[config.mk]
export PLATFORM = ihp-sg13g2
export DESIGN_NAME = md_unit_flat
export DESIGN_NICKNAME = d
export VERILOG_FILES = /design/src/rtl/md_unit_pkg.sv /design/src/rtl/md_unit_if.sv /design/src/rtl/md_calc.sv /design/src/rtl/md_unit.sv /design/src/flat_wrapper.sv
export SDC_FILE = /design/constraint.sdc
export NUM_CORES = 2
export LEC_CHECK = 0
export ABC_AREA = 1
export ABC_CLOCK_PERIOD_IN_PS = 85300
export BUFFER_PORTS_ARGS = -buffer_cell sg13g2_buf_2
export CAP_MARGIN = 30
export CORE_UTILIZATION = 39
export CTS_CLUSTER_DIAMETER = 100
export CTS_CLUSTER_SIZE = 5
export DETAILED_ROUTE_END_ITERATION = 6
export GPL_ROUTABILITY_DRIVEN = 0
export GPL_TIMING_DRIVEN = 1
export SLEW_MARGIN = 20
export SYNTH_ARGS = -nofsm -noshare
export SYNTH_HDL_FRONTEND = slang
export SYNTH_HIERARCHICAL = 1
export SYNTH_SLANG_ARGS = --single-unit
[constraint.sdc]
create_clock -name clk -period 85.3 [get_ports clk]
set_input_delay 25.59 -clock clk [delete_from_list [all_inputs] [get_ports clk]]
set_output_delay 25.59 -clock clk [all_outputs]
set_load 0.01 [all_outputs]
[src/rtl/md_unit_pkg.sv]
// Shared MD operation encodings, FSM state constants and decode helpers
// for the E-stage multiply/divide unit.
package md_unit_pkg;

    localparam logic [3:0] MD_NONE  = 4'd0;
    localparam logic [3:0] MD_MULT  = 4'd1;
    localparam logic [3:0] MD_MULTU = 4'd2;
    localparam logic [3:0] MD_DIV   = 4'd3;
    localparam logic [3:0] MD_DIVU  = 4'd4;
    localparam logic [3:0] MD_MFHI  = 4'd5;
    localparam logic [3:0] MD_MFLO  = 4'd6;
    localparam logic [3:0] MD_MTHI  = 4'd7;
    localparam logic [3:0] MD_MTLO  = 4'd8;

    localparam logic [0:0] ST_IDLE = 1'b0;
    localparam logic [0:0] ST_RUN  = 1'b1;

    function automatic logic is_md_start(input logic [3:0] op);
        return (op == MD_MULT) || (op == MD_MULTU) || (op == MD_DIV) || (op == MD_DIVU);
    endfunction

    function automatic logic is_div(input logic [3:0] op);
        return (op == MD_DIV) || (op == MD_DIVU);
    endfunction

    function automatic logic is_signed_op(input logic [3:0] op);
        return (op == MD_MULT) || (op == MD_DIV);
    endfunction

endpackage

[src/rtl/md_unit_if.sv]
// E-stage MD bus: operation/operands in, start/busy handshake and HI/LO results out.
interface md_unit_if;

    logic [3:0]  md_op;
    logic [31:0] rs_val;
    logic [31:0] rt_val;
    logic        start;
    logic        busy;
    logic [31:0] hi;
    logic [31:0] lo;
    logic [31:0] md_out;

    modport master (
        output md_op, rs_val, rt_val,
        input  start, busy, hi, lo, md_out
    );

    modport slave (
        input  md_op, rs_val, rt_val,
        output start, busy, hi, lo, md_out
    );

endinterface

[src/rtl/md_calc.sv]
// Combinational multiply/divide datapath producing the HI/LO pair for one MD op.
module md_calc
    import md_unit_pkg::*;
(
    input  logic [3:0]  md_op,
    input  logic [31:0] a,
    input  logic [31:0] b,
    output logic [31:0] res_hi,
    output logic [31:0] res_lo,
    output logic        div_by_zero
);

    logic        a_neg;
    logic        b_neg;
    logic [31:0] a_mag;
    logic [31:0] b_mag;
    logic [31:0] div_b;
    logic [31:0] quo;
    logic [31:0] rem;
    logic [63:0] prod;

    // Signed ops work on magnitudes and fix signs afterwards, so one unsigned
    // multiplier/divider serves both flavours (including the -2^31 corner cases).
    always_comb begin
        a_neg       = is_signed_op(md_op) & a[31];
        b_neg       = is_signed_op(md_op) & b[31];
        a_mag       = a_neg ? -a : a;
        b_mag       = b_neg ? -b : b;
        div_by_zero = is_div(md_op) && (b == '0);
        div_b       = div_by_zero ? 32'd1 : b_mag;
        quo         = a_mag / div_b;
        rem         = a_mag % div_b;
        prod        = {32'b0, a_mag} * {32'b0, b_mag};
        if (a_neg ^ b_neg) begin
            prod = -prod;
        end

        res_hi = '0;
        res_lo = '0;
        case (md_op)
            MD_MULT, MD_MULTU: begin
                res_hi = prod[63:32];
                res_lo = prod[31:0];
            end
            MD_DIV, MD_DIVU: begin
                res_lo = (a_neg ^ b_neg) ? -quo : quo;
                res_hi = a_neg ? -rem : rem;
            end
            default: ;
        endcase
    end

endmodule

[src/rtl/md_unit.sv]
// E-stage multiply/divide unit: holds architectural HI/LO, runs multi-cycle
// mult/div with a busy window, and serves mfhi/mflo/mthi/mtlo.
module md_unit
    import md_unit_pkg::*;
#(
    parameter int unsigned MULT_CYCLES = 5,
    parameter int unsigned DIV_CYCLES  = 10
) (
    input logic        clk,
    input logic        reset,
    md_unit_if.slave   md
);

    localparam logic [3:0] MULT_LOAD = 4'(MULT_CYCLES - 1);
    localparam logic [3:0] DIV_LOAD  = 4'(DIV_CYCLES - 1);

    logic [0:0]  state;
    logic [3:0]  counter;
    logic [31:0] hi_q;
    logic [31:0] lo_q;
    logic [31:0] pend_hi;
    logic [31:0] pend_lo;
    logic        pend_skip;
    logic [31:0] calc_hi;
    logic [31:0] calc_lo;
    logic        calc_dz;
    logic        start_w;

    md_calc u_calc (
        .md_op       (md.md_op),
        .a           (md.rs_val),
        .b           (md.rt_val),
        .res_hi      (calc_hi),
        .res_lo      (calc_lo),
        .div_by_zero (calc_dz)
    );

    assign start_w = is_md_start(md.md_op) && (state == ST_IDLE);

    always_ff @(posedge clk or negedge reset) begin
        if (!reset) begin
            state     <= ST_IDLE;
            counter   <= '0;
            hi_q      <= '0;
            lo_q      <= '0;
            pend_hi   <= '0;
            pend_lo   <= '0;
            pend_skip <= 1'b0;
        end else begin
            case (state)
                ST_IDLE: begin
                    if (start_w) begin
                        pend_hi   <= calc_hi;
                        pend_lo   <= calc_lo;
                        pend_skip <= calc_dz;
                        counter   <= is_div(md.md_op) ? DIV_LOAD : MULT_LOAD;
                        state     <= ST_RUN;
                    end else if (md.md_op == MD_MTHI) begin
                        hi_q <= md.rs_val;
                    end else if (md.md_op == MD_MTLO) begin
                        lo_q <= md.rs_val;
                    end
                end
                default: begin
                    // Result is committed on the edge that ends the busy window;
                    // a divide by zero still burns the full window but writes nothing.
                    if (counter == '0) begin
                        if (!pend_skip) begin
                            hi_q <= pend_hi;
                            lo_q <= pend_lo;
                        end
                        state <= ST_IDLE;
                    end else begin
                        counter <= counter - 4'd1;
                    end
                end
            endcase
        end
    end

    assign md.start = start_w;
    assign md.busy  = (state == ST_RUN);
    assign md.hi    = hi_q;
    assign md.lo    = lo_q;

    always_comb begin
        md.md_out = '0;
        case (md.md_op)
            MD_MFHI: md.md_out = hi_q;
            MD_MFLO: md.md_out = lo_q;
            default: ;
        endcase
    end

endmodule

[src/flat_wrapper.sv]
// flat-port wrapper written by rule: the top's interface ports become plain ports
module md_unit_flat import md_unit_pkg::*;
#(
    parameter int unsigned MULT_CYCLES = 5,
    parameter int unsigned DIV_CYCLES  = 10
)
  (clk, reset, md_md_op, md_rs_val, md_rt_val, md_start, md_busy, md_hi, md_lo, md_md_out);
  md_unit_if md_i ();
  input logic clk;
  input logic reset;
  input wire logic [$bits(md_i.md_op)-1:0] md_md_op;
  input wire logic [$bits(md_i.rs_val)-1:0] md_rs_val;
  input wire logic [$bits(md_i.rt_val)-1:0] md_rt_val;
  output wire logic [$bits(md_i.start)-1:0] md_start;
  output wire logic [$bits(md_i.busy)-1:0] md_busy;
  output wire logic [$bits(md_i.hi)-1:0] md_hi;
  output wire logic [$bits(md_i.lo)-1:0] md_lo;
  output wire logic [$bits(md_i.md_out)-1:0] md_md_out;
  assign md_i.md_op = md_md_op;
  assign md_i.rs_val = md_rs_val;
  assign md_i.rt_val = md_rt_val;
  assign md_start = md_i.start;
  assign md_busy = md_i.busy;
  assign md_hi = md_i.hi;
  assign md_lo = md_i.lo;
  assign md_md_out = md_i.md_out;
  md_unit #(.MULT_CYCLES(MULT_CYCLES), .DIV_CYCLES(DIV_CYCLES)) u_core (.clk(clk), .reset(reset), .md(md_i));
endmodule
# After elaboration in Yosys (flattened, before gate mapping)
# Cells that the tools add are included.
[word_totals]
regBits = 134
latchBits = 0
mem_bits_rw = 0
mem_bits_ro = 0
input_bits = 70
output_inout_bits = 98
wordCells = 78
mem_count = 0
[classes]
add_sub_neg = 6
n_mul = 1
div_mod_pow = 2
magnitude_cmp = 0
n_eq_ne = 13
shifts = 0
muxes = 27
bitwise_logic = 4
reduce_logical = 18
[ops]
columns = ["operator", "n"]
rows = [
  ["$mux W32", 16],
  ["$pmux W32 S2", 3],
  ["$neg A32 Y32", 4],
  ["$mul A32 B32 Y64", 1],
  ["$mux W64", 1],
  ["$neg A64 Y64", 1],
  ["$div A32 B32 Y32", 1],
  ["$logic_not A32 Y1", 1],
  ["$mod A32 B32 Y32", 1],
  ["$eq A4 B3 Y1 const B", 4],
  ["$mux W4", 4],
  ["$eq A4 B2 Y1 const B", 2],
  ["$ne A2 B2 Y1 const B", 3],
  ["$reduce_bool A2 Y1", 3],
  ["$logic_or A1 B1 Y1", 5],
  ["$reduce_and A5 Y1", 1],
  ["$eq A4 B1 Y1 const B", 1],
  ["$eq A4 B4 Y1 const B", 1],
  ["$logic_not A4 Y1", 1],
  ["$ne A2 B1 Y1 const B", 2],
  ["$reduce_and A2 Y1", 2],
  ["$reduce_and A4 Y1", 1],
  ["$reduce_or A2 Y1", 2],
  ["$sub A4 B1 Y4 const B", 1],
  ["other kinds (5)", 9],
]

# Logic depth before layout (Yosys ltp)
[logic_depth]
word_depth = 9
depth_mapped = 669
ltp_nobuf = 632

# By module
# Netlist, hierarchy kept.
[by_module_without_submodules]
columns = ["module", "instances", "cells_each", "area_each_um2", "seq_area_each_um2"]
rows = [
  ["md_calc", 1, 12411, 133148.0, 0.0],
  ["md_unit", 1, 778, 12452.2, 6564.5],
]

# Worst setup path before layout
# OpenSTA, ideal clock, no wires.
[synth_timing]
kind = "input -> register"
from = "input md_rt_val[0]"
to = "register u_core.pend_hi[30]"
setup_ns = 0.122
arrival_time_ns = 67.109
required_ns = 85.178
slack_ns = 18.069
stages = 627
n_path_buf = 59
path_cell_list = "buf_8 -> nor2_2 -> nand4_1 -> buf_4 -> nor3_2 -> nand4_1 -> buf_4 -> nor3_2 -> nand3_1 -> buf_4 -> nor2_2 -> nand2_2 -> nand2_2 -> nand3_1 -> and2_1 -> buf_8 -> nor3_2 -> nand4_1 -> (+591 left out) -> buf_8 -> buf_16 -> a21oi_1 -> inv_4 -> nor3_2 -> nand4_1 -> buf_4 -> nor3_2 -> nand4_1 -> buf_4 -> nor3_2 -> nand3_1 -> nand2_1 -> nand2_2 -> nand3_1 -> nand2_2 -> nor2_1 -> a21oi_1"
[synth_between]
elab_chain_len = 7
word_cells_on_any_way = 12
cone_classes = "add/sub (3); mul (1); div (1); mux (5); reduce/logical (2)"
[synth_rtl]
columns = ["item", "line_no", "text"]
rows = [
  ["start: declaration", "flat_wrapper.sv:13", "input wire logic [$bits(md_i.rt_val)-1:0] md_rt_val;"],
  ["$neg A32 Y32 / $logic_not A32 Y1 (equally long branches)", "md_calc.sv:28, md_calc.sv:29", ""],
  ["$mux W32 / $logic_and A1 B1 Y1 (equally long branches)", "md_calc.sv:28, md_calc.sv:29", ""],
  ["$mux W32", "md_calc.sv:30", "div_b = div_by_zero ? 32'd1 : b_mag;"],
  ["$mod A32 B32 Y32", "md_calc.sv:32", "rem = a_mag % div_b;"],
  ["$neg A32 Y32", "md_calc.sv:47", "res_hi = a_neg ? -rem : rem;"],
  ["$mux W32", "md_calc.sv:47", ""],
  ["$pmux W32 S2 (*)", "md_calc.sv:40", "case (md_op)"],
  ["named net u_core.calc_hi[30]", "md_unit.sv:24", "logic [31:0] calc_hi;"],
  ["end signal: assignment", "md_unit.sv:53", "pend_hi <= calc_hi;"],
  ["end: declaration", "md_unit.sv:21", "logic [31:0] pend_hi;"],
]
# The timed path passes the listed nets; every way through them passes the cells marked *.
# A chain may end at the register's enable or synchronous reset.

# Worst setup path in the final report
[layout_timing]
from = "input md_rt_val[0]"
to = "register u_core.pend_lo[27]"
[layout_between]
elab_chain_len = 7
word_cells_on_any_way = 12
cone_classes = "add/sub (3); mul (1); div (1); mux (5); reduce/logical (2)"
[layout_rtl]
columns = ["item", "line_no", "text"]
rows = [
  ["$neg A32 Y32 / $logic_not A32 Y1 (equally long branches)", "md_calc.sv:28, md_calc.sv:29", ""],
  ["$mux W32 / $logic_and A1 B1 Y1 (equally long branches)", "md_calc.sv:28, md_calc.sv:29", ""],
  ["$mux W32", "md_calc.sv:30", ""],
  ["$div A32 B32 Y32", "md_calc.sv:31", "quo = a_mag / div_b;"],
  ["$neg A32 Y32", "md_calc.sv:46", "res_lo = (a_neg ^ b_neg) ? -quo : quo;"],
  ["$mux W32", "md_calc.sv:46", ""],
  ["$pmux W32 S2 (*)", "md_calc.sv:40", ""],
  ["named net u_core.calc_lo[27]", "md_unit.sv:25", "logic [31:0] calc_lo;"],
  ["end signal: assignment", "md_unit.sv:54", "pend_lo <= calc_lo;"],
  ["end: declaration", "md_unit.sv:22", "logic [31:0] pend_lo;"],
]
# Marked as above.

==> summary.md <==
| Metric | Value |
|---|---|
| Root buffer cell | `buf_16` |
| Setup Viol. Count Final | `0` |
| Post-DP Area | `134200 µm²` |
| CTS tree | `done` |
| CP endpoint | `u_core/pend_lo[27]` |
| Max-fanout violation count | `1` |
| First-pass GRT wire length | `around 540000 µm` |
| Status | `finished with violations` |
| Final Skew | `between 6 and 7 ps` |
| Total of warnings raised by yosys | `5` |
| Hold WC Path Type | `flip-flop to flip-flop` |
| Worst-path maximum fanout | `8` |
| # H-tree levels | `5` |
| DP Wirelength | `330000 µm` |
| R2R depth | `9` |
| Req. time, crit path | `85460 ps` |
| CP arrival | `around 81000 ps` |
| Worst-Margin Slew | `between 800 and 900 ps` |
| Routed Antenna Nets | `0` |
| Nets@finish | `about 13000` |
| Worst Setup Path Type | `input pin to flip-flop` |
| Fin crit share | `0.9497` |
| Syn nets | `13260` |
| GRT Overall Usage | `0.1116` |
| Register area share after synthesis | `0.04509` |
| Largest stage delay on the critical path | `340 ps` |
| Layout Cells excl Fill | `approximately 13000` |
| CORE AREA | `around 370000 µm²` |
| Fraction of layout cells with a size suffix above 1 | `0.1548` |
| Crit. End Element | `flip-flop` |
| Die span in x | `between 600 and 700 µm` |
| Reg2reg end | `u_core/md.lo[27]` |
| Reg2reg start | `u_core/counter[0]` |
| Grt total ovfl | `0` |
| DRT Pass-1 Iters | `5` |
| Row count | `approximately 160` |
| Clock transition at path regs | `approximately 20 ps` |
| Finished Cell Area | `around 140000 µm²` |
| CP max-delay cell | `nand3_1` |
| Worst setup margin | `about 4300 ps` |
| Initial antenna violation count | `22` |
| Max Slew Vio Count | `0` |
| DR iter-0 viols | `5761` |
| Tapcells | `0` |
| Port bufs | `around 170` |
| Maximum clock path buffer count | `3` |
| Largest area contributor in the netlist | `xor2_1` |
| Die area | `around 420000 µm²` |
| Cts bufs inserted | `49` |
| Synth Register Bits | `around 130` |
| Die Y | `646.0 µm` |
| CP Launch Type | `input pin` |
| Most frequent cells in the layout | `nand2_1 (1802), nor2_1 (1788), xor2_1 (1444)` |
| Via-to-Cell Ratio | `approximately 6.1` |
| Final Critical Period | `~80000 ps` |
| Maximum clock rate | `~12 MHz` |
| Area of the mapped netlist | `~150000 µm²` |
| Worst Hold Depth | `2` |
| Most frequent CP cell | `nand2_2` |
| Setup WS pre-CTS | `about 1100 ps` |
| Vias in the first global route | `76070` |
| Inst Count DP | `roughly 13000` |
| Hold_buf cts | `0` |
| Ports | `about 170` |
| CP startpoint | `md_rt_val[0]` |
| Largest cells by area after synthesis | `xor2_1 (14%), xnor2_1 (9.4%), nand2_1 (9.0%)` |
| Unique masters post-synth | `between 40 and 50` |
| Via count | `just over 80000` |
| Worst R2R Setup Slack | `between 80000 and 90000 ps` |
| Failing checks | `fanout limit` |
| Prevailing post-synth register cell | `dfrbpq_1` |
| Count of final hold-check violations | `0` |
| Residual DRC | `0` |
| Clock sinks | `134` |
| Largest net degree at the start of global routing | `17` |
| Total of max-cap violations | `0` |
| Routed wire length | `approximately 380000 µm` |
| Skew-Pair Late Insertion Delay | `290 ps` |
| Syn_area_per_cell | `11.04 µm²` |
| Slew margin rel. | `0.6572` |
| Share of the synthesized area in the top cell type | `0.1440` |
| DR WL/cell | `~28 µm` |
| Initial Utilization | `0.3919` |
| Commonest non-fill, non-tap cell in the layout | `nand2_1` |
| Cell count after synthesis | `roughly 13000` |
| Area grow syn2layout | `-5.750%` |
[worst max-delay path: cells and delay by family]
family | cells | cell delay, ps
buf+inv | 129 | 15800
compound gates | 39 | 5030
simple gates | 417 | 33780
xor+xnor | 4 | 640
[worst min path at each step]
stage	start	to	slack [ps]
finish	u_core/pend_lo[2]	u_core/pend_lo[2]	290
global placement	u_core/pend_lo[7]	u_core/pend_lo[7]	280
CTS	u_core/pend_lo[2]	u_core/pend_lo[2]	290
global route	u_core/pend_hi[2]	u_core/pend_hi[2]	310
detailed placement	u_core/pend_lo[7]	u_core/pend_lo[7]	290
floorplan	u_core/pend_skip	u_core/pend_skip	270
[repair_timing]
item	4_1_cts	5_1_grt
hold endpoints to repair	0	0
setup buffers	0	82
resized for setup	0	45
setup endpoints to repair	0	64
[per-layer routing]
metal	routed length [µm]	vias to the layer above	global-route usage
Metal2	165100	37370	0.2432
Metal3	176700	3127	0.1947
Metal4	30660	190	0.008296
Metal5	4791	-	0.003601
Metal1	-	41660	-
[flip-flops by register name, summed over array words and instances, names as in the netlist]
register,count
u_core/pend_skip,1
u_core/md.busy,1
u_core/counter,4
u_core/md.hi,32
u_core/pend_hi,32
u_core/md.lo,32
u_core/pend_lo,32
[cells by family after synthesis]
logic type	after synthesis	share of synthesized area
AOI/OAI and AO/OA	2328	0.1613
xor gates and xnor gates	2387	0.2380
buffers and inverters	1812	0.1726
DFF	134	0.04509
muxes	7	0.0009346
and+or+nand+nor	6521	0.3822
[cell usage after synthesis (all sizes together), types with 47 or more instances]
master,number
inv,1072
nor2,2118
dfrbpq,134
buf,739
nor3,63
nand2,2642
xnor2,943
nand3,398
or2,48
nand2b,388
nor2b,458
and2,295
o21ai,857
a22oi,47
nand4,50
a21oi,1134
xor2,1444
nand3b,51
a21o,270
[metrics by stage]
step	hold WS (ps)	setup TNS [ps]	utilization
2_1_floorplan	267.6	0	-
3_3_place_gp	281.9	0	0.3612
3_5_place_dp	287.6	0	0.3612
4_1_cts	293.7	0	0.3673
5_1_grt	311.9	-1064	0.3693
6_report	289.3	0	0.3693
[area by class of cell]
| cell class | count | area, µm² |
|---|---|---|
| Clock inverter | 6 | 32.66 |
| Multi-Input combinational cell | 11240 | 113900 |
| Fill cell | 25490 | 234300 |
| Inverter | 1072 | 7314 |
| Antenna cell | 3 | 16.33 |
| Timing Repair Buffer | 923 | 7161 |
| Clock buffer | 49 | 2223 |
| Sequential cell | 134 | 6565 |
Power is left out: the tool's default activity adds up to more than one toggle a clock period on the data nets, which glitch-free logic cannot reach.
